--- src/rtl/noise_pkg.sv ---
// Shared types and constants for the noise sample scheduler.
package noise_pkg;

   localparam int LFSR_W = 8;
   localparam logic [LFSR_W-1:0] LFSR_SEED = 8'hFF;

   typedef enum logic [1:0] {
      IDLE    = 2'd0,
      STEP    = 2'd1,
      CAPTURE = 2'd2
   } noise_state_e;

   // Modulo reduction for values known to lie in [0, 2*n).
   function automatic int rr_wrap(int v, int n);
      return (v >= n) ? (v - n) : v;
   endfunction

endpackage

--- src/rtl/noise_sched_if.sv ---
// Voice/LFSR side bundle of the noise scheduler; slave is the scheduler end.
interface noise_sched_if
   import noise_pkg::*;
#(
   parameter int NREQ = 4
);
   localparam int IDW = $clog2(NREQ);

   logic              audio_clk_en;
   logic [NREQ-1:0]   req;
   logic [LFSR_W-1:0] lfsr_q;
   logic              lfsr_step;
   logic [LFSR_W-1:0] sample;
   logic [IDW-1:0]    sample_id;
   logic              sample_valid;
   logic              busy;
   logic [NREQ-1:0]   pend;

   modport master (
      output audio_clk_en, req, lfsr_q,
      input  lfsr_step, sample, sample_id, sample_valid, busy, pend
   );

   modport slave (
      input  audio_clk_en, req, lfsr_q,
      output lfsr_step, sample, sample_id, sample_valid, busy, pend
   );

endinterface

--- src/rtl/noise_sched_rr_pick.sv ---
// Combinational round-robin picker: first set pend bit at or after ptr, wrapping at NREQ.
module rr_pick
   import noise_pkg::*;
#(
   parameter  int NREQ = 4,
   localparam int IDW  = $clog2(NREQ)
) (
   input  logic [NREQ-1:0] i_pend,
   input  logic [IDW-1:0]  i_ptr,
   output logic            o_any,
   output logic [IDW-1:0]  o_idx
);

   function automatic logic [IDW-1:0] cand_idx(logic [IDW-1:0] ptr, int k);
      int s;
      s = rr_wrap(int'(ptr) + k, NREQ);
      return s[IDW-1:0];
   endfunction

   // Walk from the farthest candidate back to ptr so the nearest hit is written last.
   always_comb begin
      o_any = |i_pend;
      o_idx = '0;
      for (int k = NREQ - 1; k >= 0; k--) begin
         if (i_pend[cand_idx(i_ptr, k)]) o_idx = cand_idx(i_ptr, k);
      end
   end

endmodule

--- src/rtl/noise_sched.sv ---
// Round-robin sharing of one noise LFSR among NREQ voices, one step per accepted audio tick.
// Optional NOISE_FREERUN_EN: idle ticks still step the LFSR without producing a sample.
//
// state   | meaning
// IDLE    | waiting for audio tick with a pending request (or any tick in free-run)
// STEP    | lfsr_step high; LFSR advances at end of cycle
// CAPTURE | new lfsr_q available; sample registered, pend bit cleared, ptr advanced
module noise_sched
   import noise_pkg::*;
#(
   parameter int NREQ = 4
) (
   input  logic         clk,
   input  logic         I_RSTn,
   noise_sched_if.slave bus
);

   localparam int IDW = $clog2(NREQ);

`ifdef NOISE_FREERUN_EN
   localparam bit FREERUN = 1'b1;
`else
   localparam bit FREERUN = 1'b0;
`endif

   noise_state_e      r_state;
   noise_state_e      w_state_nxt;
   logic              w_start;

   logic [NREQ-1:0]   r_pend;
   logic [NREQ-1:0]   w_pend_nxt;
   logic [IDW-1:0]    r_ptr;
   logic [IDW-1:0]    r_gnt_idx;
   logic [IDW-1:0]    w_gnt_inc;
   logic              r_gnt_live;
   logic              w_capture_live;

   logic              w_pick_any;
   logic [IDW-1:0]    w_pick_idx;

   logic [LFSR_W-1:0] r_sample;
   logic [IDW-1:0]    r_sample_id;
   logic              r_sample_valid;

   rr_pick #(
      .NREQ (NREQ)
   ) u_rr_pick (
      .i_pend (r_pend),
      .i_ptr  (r_ptr),
      .o_any  (w_pick_any),
      .o_idx  (w_pick_idx)
   );

   always_ff @(posedge clk or negedge I_RSTn) begin
      if (!I_RSTn) r_state <= IDLE;
      else         r_state <= w_state_nxt;
   end

   always_comb begin
      w_state_nxt = r_state;
      w_start     = 1'b0;
      unique case (r_state)
         IDLE: begin
            if (bus.audio_clk_en && (w_pick_any || FREERUN)) begin
               w_state_nxt = STEP;
               w_start     = 1'b1;
            end
         end
         STEP:    w_state_nxt = CAPTURE;
         CAPTURE: w_state_nxt = IDLE;
         default: w_state_nxt = IDLE;
      endcase
   end

   // A free-run pass (no grant) must not touch pend, ptr or the sample outputs.
   assign w_capture_live = (r_state == CAPTURE) && r_gnt_live;
   assign w_gnt_inc      = (r_gnt_idx == IDW'(NREQ - 1)) ? '0 : r_gnt_idx + IDW'(1);

   // New requests are ORed in after the clear, so a coincident re-request survives.
   always_comb begin
      w_pend_nxt = r_pend;
      if (w_capture_live) w_pend_nxt[r_gnt_idx] = 1'b0;
      w_pend_nxt = w_pend_nxt | bus.req;
   end

   always_ff @(posedge clk or negedge I_RSTn) begin
      if (!I_RSTn) begin
         r_pend         <= '0;
         r_ptr          <= '0;
         r_gnt_idx      <= '0;
         r_gnt_live     <= 1'b0;
         r_sample       <= '0;
         r_sample_id    <= '0;
         r_sample_valid <= 1'b0;
      end else begin
         r_pend         <= w_pend_nxt;
         r_sample_valid <= w_capture_live;
         if (w_start) begin
            r_gnt_live <= w_pick_any;
            if (w_pick_any) r_gnt_idx <= w_pick_idx;
         end
         if (w_capture_live) begin
            r_sample    <= bus.lfsr_q;
            r_sample_id <= r_gnt_idx;
            r_ptr       <= w_gnt_inc;
         end
      end
   end

   assign bus.lfsr_step    = (r_state == STEP);
   assign bus.busy         = (r_state != IDLE);
   assign bus.sample       = r_sample;
   assign bus.sample_id    = r_sample_id;
   assign bus.sample_valid = r_sample_valid;
   assign bus.pend         = r_pend;

endmodule

--- src/flat_wrapper.sv ---
// flat-port wrapper written by rule: the top's interface ports become plain ports
module noise_sched_flat import noise_pkg::*;
#(
   parameter int NREQ = 4
)
  (clk, I_RSTn, bus_audio_clk_en, bus_req, bus_lfsr_q, bus_lfsr_step, bus_sample, bus_sample_id, bus_sample_valid, bus_busy, bus_pend);
  noise_sched_if #(.NREQ(NREQ)) bus_i ();
  input  logic clk;
  input  logic I_RSTn;
  input wire logic [$bits(bus_i.audio_clk_en)-1:0] bus_audio_clk_en;
  input wire logic [$bits(bus_i.req)-1:0] bus_req;
  input wire logic [$bits(bus_i.lfsr_q)-1:0] bus_lfsr_q;
  output wire logic [$bits(bus_i.lfsr_step)-1:0] bus_lfsr_step;
  output wire logic [$bits(bus_i.sample)-1:0] bus_sample;
  output wire logic [$bits(bus_i.sample_id)-1:0] bus_sample_id;
  output wire logic [$bits(bus_i.sample_valid)-1:0] bus_sample_valid;
  output wire logic [$bits(bus_i.busy)-1:0] bus_busy;
  output wire logic [$bits(bus_i.pend)-1:0] bus_pend;
  assign bus_i.audio_clk_en = bus_audio_clk_en;
  assign bus_i.req = bus_req;
  assign bus_i.lfsr_q = bus_lfsr_q;
  assign bus_lfsr_step = bus_i.lfsr_step;
  assign bus_sample = bus_i.sample;
  assign bus_sample_id = bus_i.sample_id;
  assign bus_sample_valid = bus_i.sample_valid;
  assign bus_busy = bus_i.busy;
  assign bus_pend = bus_i.pend;
  noise_sched #(.NREQ(NREQ)) u_core (.clk(clk), .I_RSTn(I_RSTn), .bus(bus_i));
endmodule
--- config.mk ---
export PLATFORM = asap7
export DESIGN_NAME = noise_sched_flat
export DESIGN_NICKNAME = d
export VERILOG_FILES = /design/src/rtl/noise_pkg.sv /design/src/rtl/noise_sched_if.sv /design/src/rtl/noise_sched_rr_pick.sv /design/src/rtl/noise_sched.sv /design/src/flat_wrapper.sv
export SDC_FILE = /design/constraint.sdc
export NUM_CORES = 1
export LEC_CHECK = 0
export BUFFER_PORTS_ARGS = -buffer_cell BUFx4_ASAP7_75t_R
export CAP_MARGIN = 20
export CELL_PAD_IN_SITES_DETAIL_PLACEMENT = 2
export CELL_PAD_IN_SITES_GLOBAL_PLACEMENT = 2
export CORE_AREA = 3 3 9.9 10.1
export CORNER = BC
export DETAILED_ROUTE_END_ITERATION = 10
export DIE_AREA = 0 0 12.9 13.1
export PLACE_DENSITY_LB_ADDON = 0.1
export RECOVER_POWER = 25
export SLEW_MARGIN = 40
export SYNTH_ARGS = -nofsm -noshare
export SYNTH_HDL_FRONTEND = slang
export SYNTH_SLANG_ARGS = --single-unit
--- constraint.sdc ---
# times in ps, capacitances in fF
create_clock -name clk -period 180 [get_ports clk]
set_input_delay 9 -clock clk [delete_from_list [all_inputs] [get_ports clk]]
set_output_delay 9 -clock clk [all_outputs]
set_load 2 [all_outputs]
* After elaboration in Yosys (flattened, before gate mapping)
Index checks and enable logic that the tools add are counted.
** Word-level totals
- Register bits :: 22
- Input bits :: 15
** Operators by class
- Add/subtract/negate cells :: 8
- Order comparisons :: 10
- Equal/unequal tests :: 4
- Multiplexer cells :: 24
- Bitwise logic cells :: 3
- Reduce and logical (&&, ||, !) cells :: 7
** Operator list (count)
- 2-to-1 mux 2 bit :: 10
- < comparator 2 x 3 -> 1 bit, second input constant :: 5
- greater-or-equal comparator 3 bit, second input constant :: 3
- binary-select mux 1 bit (select 2 bit) :: 4
- subtractor 2 x 1 -> 2 bit, second input constant :: 4
- 2-to-1 mux 1 bit :: 7
- adder 2 x 2 -> 3 bit, second input constant :: 2
- bitwise AND 4 bit :: 1
- equality test 2 bit, second input constant :: 2
- 2-to-1 mux 4 bit :: 1
- inverter 4 bit :: 1
- OR 4 bit :: 1
- case mux 2 bit (2 select lines) :: 1
- OR reduction 4 bit :: 1
- adder 2 x 1 -> 3 bit, second input constant :: 1
- greater-or-equal comparator 2 x 3 -> 1 bit, second input constant :: 1
- logical AND 1 bit :: 3
- adder 2 x 1 -> 2 bit, second input constant :: 1
- demux 1 bit (select 2 bit) :: 1
- equality test 2 x 1 -> 1 bit, second input constant :: 1
- greater-or-equal comparator 2 x 1 -> 1 bit, second input constant :: 1
- zero test 2 bit :: 1
- inequality test 2 x 1 -> 1 bit, second input constant :: 1
- AND reduction 2 bit :: 1
- nonzero test 2 bit :: 1

* Logic depth before layout (Yosys ltp)
Gate-level depths: netlist (run 1).
- Word-level depth :: 9
- Gate-level depth with buffers :: 6

* By module
A second synthesis (run 1) with hierarchy kept.
** Second synthesis, totals
- Cell total of the unflattened synthesis :: 107
- Area total of the unflattened synthesis :: 15.440 sq um
** By module, submodules not included
- noise_sched :: times used 1, cells an instance 93, area an instance 14.172 sq um, sequential area each 8.340 sq um
- rr_pick :: times used 1, cells an instance 14, area an instance 1.268 sq um, sequential area each 0.000 sq um

* Worst setup path after synthesis (run 1)
OpenSTA, ideal clock, no wires.
- Kind :: register to register
- Start point :: reg u_core.r_state[0]
- End point :: reg u_core.r_sample[3], in the netlist u_core.bus.sample[3]
- Data arrival time :: 132.2 ps
- Required time :: 165.3 ps
- Path slack :: 33.1 ps
- Stages on the path, launching flop included :: 7
- Path buffers :: 1
- Clock period less this slack :: 146.9 ps
- Cells stage by stage :: DFFASRHQNx1 > INVx2 > OR3x2 > INVx4 > BUFx12f > AND2x4 > AO21x2
** Between the ends
- Cells in the longest elaborated chain, start to end :: 2
** RTL lines
- start: declaration :: line noise_sched.sv:26 : noise_state_e r_state;
- start signal: assignment :: line noise_sched.sv:56 : else r_state <= w_state_nxt;
- equality test 2 bit :: line noise_sched.sv:76 : assign w_capture_live = (r_state == CAPTURE) && r_gnt_live;
- logical AND 1 bit :: line noise_sched.sv:76
- named net u_core.w_capture_live :: line noise_sched.sv:36 : logic w_capture_live;
- end signal: assignment :: line noise_sched.sv:103 : r_sample <= bus.lfsr_q;
- end: declaration :: line noise_sched.sv:41 : logic [LFSR_W-1:0] r_sample;
The timed path passes the listed nets, and every way through them passes these cells.
A chain may end at the register's enable or synchronous reset.

* Worst setup path in the final report (run 1)
- Start point :: reg u_core.r_state[1]
- End point :: reg u_core.r_pend[3], in the netlist u_core.bus.pend[3]
** Between the ends
- Cells in the longest elaborated chain, start to end :: 4
** RTL lines
- equality test 2 bit :: line noise_sched.sv:76
- logical AND 1 bit :: line noise_sched.sv:76
- 2-to-1 mux 4 bit :: line noise_sched.sv:82 : if (w_capture_live) w_pend_nxt[r_gnt_idx] = 1'b0;
- OR 4 bit :: line noise_sched.sv:83 : w_pend_nxt = w_pend_nxt | bus.req;
- named net u_core.w_pend_nxt[3] :: line noise_sched.sv:31 : logic [NREQ-1:0] w_pend_nxt;
- end signal: assignment :: line noise_sched.sv:96 : r_pend <= w_pend_nxt;
- end: declaration :: line noise_sched.sv:30 : logic [NREQ-1:0] r_pend;
The timed path passes the listed nets, and every way through them passes these cells.

==> results.cfg, run 1 <==
[drt]
viasPerCell = 5.02
first_pass_iters = 2
drcViolationCount = 0
drtIter0Drc = 20
wl_per_cell_um = 1.85
wl_um = 415
ant_nets = 0
vias = 1125

[grt]
grt_util_all_layers = 0.0300
grt_pass1_vias = 1168
grt_pass1_wl_um = 631
m3_usage = 0.0580
grt.busiest_layer = M3
gr-usage-m4 = 0.0193
grt_start_max_net_pins = 23
use_m2 = 0.0547
overflow = 0

[min_path]
hold_class = input port to flip-flop
min_path_cells = 3

[setup_path]
slowest_delay_ps = 54
worst-path-buf-inv = 1
critPathRequiredTime_ps = 213
crit_path_start_kind = flip-flop
worstPathMaxFanout = 14
crit_chain = OR3x2 -> BUFx3 -> OR3x1 -> AO21x1
worstSetupPathType = flip-flop to flip-flop
slowest_stage = DFFASRHQNx1
end_kind = flip-flop
cp_top_family = simple AND/OR/NAND/NOR gates
worst-r2r-cell-count = 4
path_depth = 4
critPathArrivalTime_ps = 187

[run_status]
run_status = finished, final reports clean

[logic_synthesis]
syn_inst = 102
synth_common_cells = DFFASRHQNx1, INVx1, AO21x1
synth_area_leaders = DFFASRHQNx1, AO21x1, INVx1, AND2x4, NAND2x1
yosysSeqAreaShare = 0.543
yosys_warnings = 1
async_flop_share = 1.00
synth-seq-cells = 22
yosysUniqueCellTypes = 24
synth_top_cell_area_share = 0.543
avgSynthCellArea_um2 = 0.151
ys.flop_type = DFFASRHQNx1
synth_largest_area_cell = DFFASRHQNx1
syn_area_um2 = 15.4
yosysMostFrequentCell = DFFASRHQNx1

[timing]
maxSlewViolCount = 0
tightestPinTransition_ps = 75.5
setup_viol = 0
fin_skew_ps = 3.05
fmax_ghz = 6.49
setup_tns_ps = 0
rsz0062_at_grt = false
hold_viol = 0
relSlewSlack = 0.764
final.min_clock_period_ps = 154
finalCritPeriodShare = 0.855

[die]
initial_utilization = 0.332
ioPinCount = 32
die_h_um = 13.1
core_um2 = 46.3
die_w_um = 12.9
dieArea_um2 = 169
num_rows = 25

[clock_tree]
clk_latency_ps = 36
cts_sinks = 22
htreeDepth = 1
clk_pin_slew_worst_paths_ps = 28
cts_buffers = 3
post_cts_resize_count = 0
clock-root-buffer = BUFx2
cts_tree = built
clockBufferDepth = 2

[power_and_ir_drop]
power.total_mw = 0.709
peakVddDrop_uv = 4920
p_per_area_mw_per_mm2 = 31800
p_leak_nw = 11.6

[final_layout]
diodes = 0
final_nets = 190
drive_above_1_share = 0.471
register_area_um2 = 8.34
multi_input_area_um2 = 5.50
syn_to_final_growth_pct = 45.2
fill_cells = 337

[flow_run]
cap_violations = 0

[place]
hpwl_um = 322
place_congestion = 0.494
port_buffers = 31
flip-flops by register name (all words and copies together) (netlist names):
register / count
u_core.bus.sample: 8
u_core.bus.pend: 4
u_core.bus.sample_id: 2
u_core.r_gnt_idx: 2
u_core.r_ptr: 2
u_core.r_state: 2
u_core.bus.sample_valid: 1
u_core.r_gnt_live: 1
what timing repair did:
action                                 CTS  global route
setup buffers                            0             0
endpoints found under the hold margin   28             5
hold buffers                            12             5
stage by stage:
stage / utilization / instances / worst slack [ps] / cell area (um^2) / hold WS (ps)
2_1_floorplan: - / 123 / 33.1 / 16.3 / -7.90
3_3_place_gp: 0.446 / 203 / 29.5 / 20.7 / 18.0
3_5_place_dp: 0.446 / 203 / 27.6 / 20.7 / 17.2
4_1_cts: 0.474 / 219 / 24.9 / 21.9 / 0.0648
5_1_grt: 0.482 / 224 / 20.3 / 22.3 / 0.247
6_report: 0.482 / 224 / 26.0 / 22.3 / 1.92
placed cells by master, fill, tap and decap left out:
| cell | n |
|---|---|
| BUFx3 | 2 |
| DFFASRHQNx1 | 22 |
| AND4x1 | 1 |
| AO21x2 | 5 |
| INVx2 | 1 |
| MAJx2 | 1 |
| INVx1 | 21 |
| BUFx2 | 20 |
| AND2x4 | 5 |
| AND3x1 | 1 |
| NAND2x1 | 7 |
| BUFx8 | 1 |
| AND2x2 | 6 |
| TIEHIx1 | 22 |
| OR3x1 | 4 |
| BUFx4 | 31 |
| OA31x2 | 1 |
| OR3x2 | 2 |
| OAI21x1 | 1 |
| AO21x1 | 11 |
| AOI21x1 | 1 |
| XNOR2x2 | 1 |
| OA211x2 | 1 |
| AO221x1 | 1 |
| INVx4 | 1 |
| OA21x2 | 4 |
worst register-to-register path, stage delays in order (launching register included):
cell and delay (ps):
DFFASRHQNx1 54, OR3x2 32, BUFx3 25, OR3x1 24, AO21x1 16
logic make-up (layout without fill, tap and decap cells):
logic type,Yosys count,in the layout,synth area share
AO/OA/AOI/OAI,25,25,0.169
buffers and inverters,26,77,0.0959
AND/OR/NAND/NOR,26,26,0.170
adder cells (fa/ha/maj),1,1,0.00855
XOR/XNOR,1,1,0.0104
other,1,22,0.00285
flip-flops,22,22,0.543
routing by layer:
layer	vias to the layer above	wire length, um	share of wire
M5	0	32	0.077
M6	0	0	0
M7	-	0	0
M3	45	185	0.45
M2	613	150	0.36
M4	28	46	0.11
M1	439	-	-
report_power, final:
group	switching [mW]	internal (mW)	leakage [nW]	total [mW]
clock network	0.0583	0.0478	0.283	0.106
registers	0.0495	0.249	2.62	0.299
logic	0.130	0.174	8.72	0.305
total	0.238	0.471	11.6	0.709
area by class of cell:
cell class | count | share of cell area
flip-flops and latches | 22 | 0.374
inverters | 23 | 0.0477
well taps | 50 | 0.0654
multi-input cells | 53 | 0.247
tie cells | 22 | 0.0432
clock buffers | 4 | 0.0177
repair buffers | 50 | 0.205
path summary, 6_finish.rpt:
kind,startpoint,to,slack [ps]
max,u_core.r_state[1],u_core.bus.pend[3],26
min reg2reg,u_core.r_gnt_live,u_core.r_gnt_live,38
min in group asynchronous,I_RSTn,u_core.bus.sample_valid,6
min,bus_lfsr_q[7],u_core.bus.sample[7],2
max reg2reg,u_core.r_state[1],u_core.bus.pend[3],26
max in group asynchronous,I_RSTn,u_core.bus.pend[3],155
Note: power is estimated with default switching activity, not from simulation.
==> inputs of run 2 (changes only) <==
Settings changed: CORE_AREA 3 3 9.9 10.1 to 1 1 7.9 8.1, DIE_AREA 0 0 12.9 13.1 to 0 0 8.9 9.1.
==> run 2 against run 1 <==
Effect of this change: clock power down 29%; combinational power fell by 2%; non-clock buffer count fell by 7; register-to-register slack lost 7 ps; sequential power is essentially flat; sequential share of layout area increased by 1.1 points; global-route usage up 2.4 points; critical path type unchanged.
==> results.cfg, run 2 (synthesized netlist as in run 1, its figures left out) <==
[run_status]
run_status = finished, final reports clean

[drt]
viasPerCell = 4.95
drcViolationCount = 0
topRoutingLayerUsed = M5
ant_nets = 0
wl_m2_um = 119
drtIter0Drc = 4
wl_um = 323
dr_wl_m4_um = 25
vias = 1080
first_pass_iters = 2
wl_per_cell_um = 1.48
dr_wl_m3_um = 157

[clock_tree]
clk_latency_ps = 34
post_cts_resize_count = 0
clockBufferDepth = 2
cts_sinks = 22
clock-root-buffer = BUFx2
htreeDepth = 1
clk_pin_slew_worst_paths_ps = 26
cts_buffers = 3
cts_tree = built

[timing]
fmax_ghz = 6.20
hold_viol = 0
final.min_clock_period_ps = 161
tightestPinTransition_ps = 72.9
setup_ws_ps = 18.8
fin_skew_ps = 3.24
rsz0062_at_grt = false
maxSlewViolCount = 0
setup_tns_ps = 0
finalCritPeriodShare = 0.895
relSlewSlack = 0.772
setup_viol = 0

[grt]
grt_pass1_wl_um = 537
grt_pass1_vias = 1198
grt_start_max_net_pins = 23
grt_util_all_layers = 0.0539
overflow = 0

[power_and_ir_drop]
p_per_area_mw_per_mm2 = 31000
internal_power_mw = 0.444
power_frac_clock = 0.111
peakVddDrop_uv = 4370
pwr-share-comb = 0.445
power.total_mw = 0.672
swShare = 0.340
power.switching_mw = 0.228
pwr-share-seq = 0.444
p_leak_nw = 11.2

[setup_path]
slowest_delay_ps = 50
slowest_stage = DFFASRHQNx1
critPathArrivalTime_ps = 184
worstSetupPathType = flip-flop to flip-flop
end_kind = flip-flop
worstPathMaxFanout = 14
crit_path_start_kind = flip-flop
crit_chain = INVx2 -> OR3x2 -> INVx4 -> AND2x2 -> AO21x1
critPathRequiredTime_ps = 202

[place]
place_congestion = 0.510
port_buffers = 31
placedCellCount = 205
hpwl_um = 259
dpl_worst_slack_ps = 20.5

[die]
core_um2 = 48.1
num_rows = 26
initial_utilization = 0.319
ioPinCount = 32
die_h_um = 9.10
dieArea_um2 = 81.0
die_w_um = 8.90

[final_layout]
layout_common_cells = BUFx4, DFFASRHQNx1, TIEHIx1, INVx1, BUFx2
final_cells = 218
largest_reg_flops = 8
drive_above_1_share = 0.446
final_util = 0.450
diodes = 0
final_common_cell = BUFx4
fill_cells = 335
syn_to_final_growth_pct = 41.1
final_nets = 183

[flow_run]
cap_violations = 0

[min_path]
hold_class = input port to flip-flop
==> run 2: changes by cell type in the layout (fill, tap and decap cells not counted) <==
cell   previous run  this run
BUFx2            20        13
BUFx8             1         0
==> run 2: power by group through the flow <==
stage          clock (mW)  combinational [mW]  sequential (mW)
2_1_floorplan           0               0.207            0.290
3_5_place_dp            0               0.297            0.305
3_3_place_gp            0               0.292            0.304
5_1_grt            0.0816               0.314            0.303
4_1_cts            0.0767               0.303            0.299
6_report           0.0748               0.299            0.298
==> run 2: path summary, 6_finish.rpt <==
| path | slack [ps] | to | from | cells after the start |
|---|---|---|---|---|
| setup / recovery | 19 | u_core.r_ptr[0] | u_core.r_state[0] | 5 |
| hold / removal | 2 | u_core.bus.sample[6] | bus_lfsr_q[6] | 3 |
| setup reg to reg | 19 | u_core.r_ptr[0] | u_core.r_state[0] | 5 |
| hold reg to reg | 38 | u_core.r_gnt_live | u_core.r_gnt_live | 1 |
| max in group asynchronous | 154 | u_core.bus.sample[1] | I_RSTn | 3 |
| min in group asynchronous | 6 | u_core.bus.pend[3] | I_RSTn | 3 |
==> run 2: routing by layer <==
layer,up-vias,global-route usage
M7,-,0
M6,0,0
M5,0,0.0227
M4,23,0.0195
M3,59,0.111
M2,574,0.110
M1,424,-
==> run 2: through the flow <==
stage               hold WS (ps)  instance area, um^2
CTS                         1.85                 21.7
finish                      2.46                 21.7
floorplan                  -7.90                 16.3
detailed placement          17.0                 20.7
global route               0.795                 21.7
global placement            17.7                 20.7
==> run 2: repair_timing <==
item / 4_1_cts / 5_1_grt
hold buffers: 10 / 0
setup buffers: 0 / 0
hold endpoints to repair: 26 / 0
==> run 2: worst max-delay path, delay by kind of cell, from the launching register on <==
| family | cells | cell delay (ps) |
|---|---|---|
| simple gates | 2 | 58 |
| flops | 1 | 50 |
| compound gates | 1 | 12 |
| buf+inv | 2 | 29 |
==> run 2: area by class of cell <==
cell class / count / area [um^2] / area share
Tie cell: 22 / 0.962 / 0.0444
Timing Repair Buffer: 43 / 4.07 / 0.188
Inverter: 23 / 1.06 / 0.0491
Multi-Input combinational cell: 53 / 5.50 / 0.254
Tap cell: 52 / 1.52 / 0.0700
Clock buffer: 3 / 0.219 / 0.0101
Sequential cell: 22 / 8.34 / 0.385
==> inputs of run 3 (changes only) <==
Settings changed: CELL_PAD_IN_SITES_DETAIL_PLACEMENT 2 to 1.
==> run 3 against run 2 <==
Effect of this change: final cell count increased by 0.92%; setup slack got worse by 2.5 ps; largest power group unchanged; critical path type unchanged; core utilization increased by 0.51 points; sequential share of layout area decreased by 0.44 points; register-to-register slack got worse by 2 ps; worst hold slack got worse by 1.0 ps; sequential power about the same; via count increased by 2.1%; critical path depth unchanged; clock power increased by 38%; combinational power about the same; clock skew decreased by 0.30 ps.
==> results.cfg, run 3 (synthesized netlist as in run 1, its figures left out) <==
[flow_run]
cap_violations = 0

[power_and_ir_drop]
p_per_area_mw_per_mm2 = 31900
power_frac_clock = 0.147
pwr-share-comb = 0.428
peakVddDrop_uv = 5460
pwr-share-seq = 0.425
internal_power_mw = 0.469
power.switching_mw = 0.230
p_leak_nw = 11.4
swShare = 0.329

[die]
ioPinCount = 32
core_um2 = 48.1
dieArea_um2 = 81.0
initial_utilization = 0.319
die_w_um = 8.90
die_h_um = 9.10
num_rows = 26

[setup_path]
cp_top_family = simple AND/OR/NAND/NOR gates
slowest_delay_ps = 50
slowest_stage = DFFASRHQNx1
worst-path-buf-inv = 2
end_kind = flip-flop
worstSetupPathType = flip-flop to flip-flop
worstPathMaxFanout = 14
crit_path_start_kind = flip-flop
critPathArrivalTime_ps = 186
crit_chain = INVx2 -> OR3x2 -> INVx4 -> AND2x2 -> AO21x1
critPathRequiredTime_ps = 202

[final_layout]
syn_to_final_growth_pct = 42.7
multi_input_area_um2 = 5.50
drive_above_1_share = 0.452
final_nets = 184
diodes = 0
layout_common_cells = BUFx4, DFFASRHQNx1, TIEHIx1, INVx1, BUFx2
largest_reg_flops = 8
register_area_um2 = 8.34
fill_cells = 326
final_common_cell = BUFx4

[drt]
first_pass_iters = 2
viasPerCell = 5.01
drcViolationCount = 0
wl_um = 304
ant_nets = 0
drtIter0Drc = 31
wl_per_cell_um = 1.38
vias = 1103

[clock_tree]
post_cts_resize_count = 0
clock-root-buffer = BUFx2
postCtsSetupRepairBufs = 0
cts_tree = built
clockBufferDepth = 2
cts_hold_buf = 10
cts_sinks = 22
cts_buffers = 3
clk_pin_slew_worst_paths_ps = 27
htreeDepth = 1
clk_latency_ps = 35

[timing]
setup_tns_ps = 0
fin_skew_ps = 2.95
tightestPinTransition_ps = 72.9
finalCritPeriodShare = 0.909
rsz0062_at_grt = false
maxSlewViolCount = 0
fmax_ghz = 6.11
setup_ws_ps = 16.4
final.min_clock_period_ps = 164
relSlewSlack = 0.772
hold_viol = 0
setup_viol = 0

[grt]
overflow = 0
grt_start_max_net_pins = 23
grt_pass1_wl_um = 506
grt_util_all_layers = 0.0507
grt_pass1_vias = 1157

[place]
dpl_worst_slack_ps = 20.1
port_buffers = 31
hpwl_um = 245
place_congestion = 0.510

[run_status]
run_status = finished, final reports clean

[min_path]
hold_class = input port to flip-flop
==> run 3: changes by cell type in the layout (fill, tap and decap cells not counted), sizes merged <==
cell,before,now
BUF,46,48
==> run 3: metal layers <==
metal | share of wire | global-route usage | wire, um | up-vias
M1 | - | - | - | 427
M2 | 0.38 | 0.105 | 114 | 588
M3 | 0.46 | 0.0996 | 140 | 65
M4 | 0.089 | 0.0195 | 27 | 23
M5 | 0.066 | 0.0238 | 20 | 0
M6 | 0 | 0 | 0 | 0
M7 | 0 | 0 | 0 | -
==> run 3: stage by stage <==
stage / power, mW / cells / hold WS (ps) / instance area, um^2 / utilization
2_1_floorplan: 0.498 / 123 / -7.90 / 16.3 / -
3_3_place_gp: 0.596 / 205 / 17.7 / 20.7 / 0.430
3_5_place_dp: 0.600 / 205 / 17.1 / 20.7 / 0.430
4_1_cts: 0.705 / 219 / 0.835 / 21.8 / 0.454
5_1_grt: 0.727 / 220 / 0.0870 / 21.9 / 0.455
6_report: 0.699 / 220 / 1.43 / 21.9 / 0.455
==> run 3: tightest hold or removal path, delay by kind of cell <==
kind	cells	cell delay, ps
AOI/OAI and AO/OA	1	13
and+or+nand+nor	1	14
buffers and inverters	1	15
==> run 3: final cells by class <==
type                    count  area share
flip-flops and latches     22       0.381
multi-input cells          53       0.251
repair buffers             44       0.189
well taps                  52      0.0692
inverters                  23      0.0486
tie cells                  22      0.0439
clock buffers               4      0.0180
==> run 3: power groups by stage <==
stage	clock network [mW]	logic, mW	registers [mW]
6_report	0.103	0.299	0.297
5_1_grt	0.111	0.314	0.302
4_1_cts	0.105	0.302	0.298
3_5_place_dp	0	0.297	0.303
3_3_place_gp	0	0.292	0.304
2_1_floorplan	0	0.207	0.290
==> run 3: path summary, 6_finish.rpt <==
path                                   start                   end  slack [ps]  depth (start not counted)
min in group asynchronous             I_RSTn    u_core.bus.pend[3]           6                          3
max in group asynchronous             I_RSTn  u_core.bus.sample[4]         155                          3
setup reg to reg           u_core.r_state[0]       u_core.r_ptr[0]          16                          5
setup / recovery           u_core.r_state[0]       u_core.r_ptr[0]          16                          5
hold reg to reg            u_core.r_gnt_live     u_core.r_gnt_live          39                          1
hold / removal                 bus_lfsr_q[1]  u_core.bus.sample[1]           1                          3
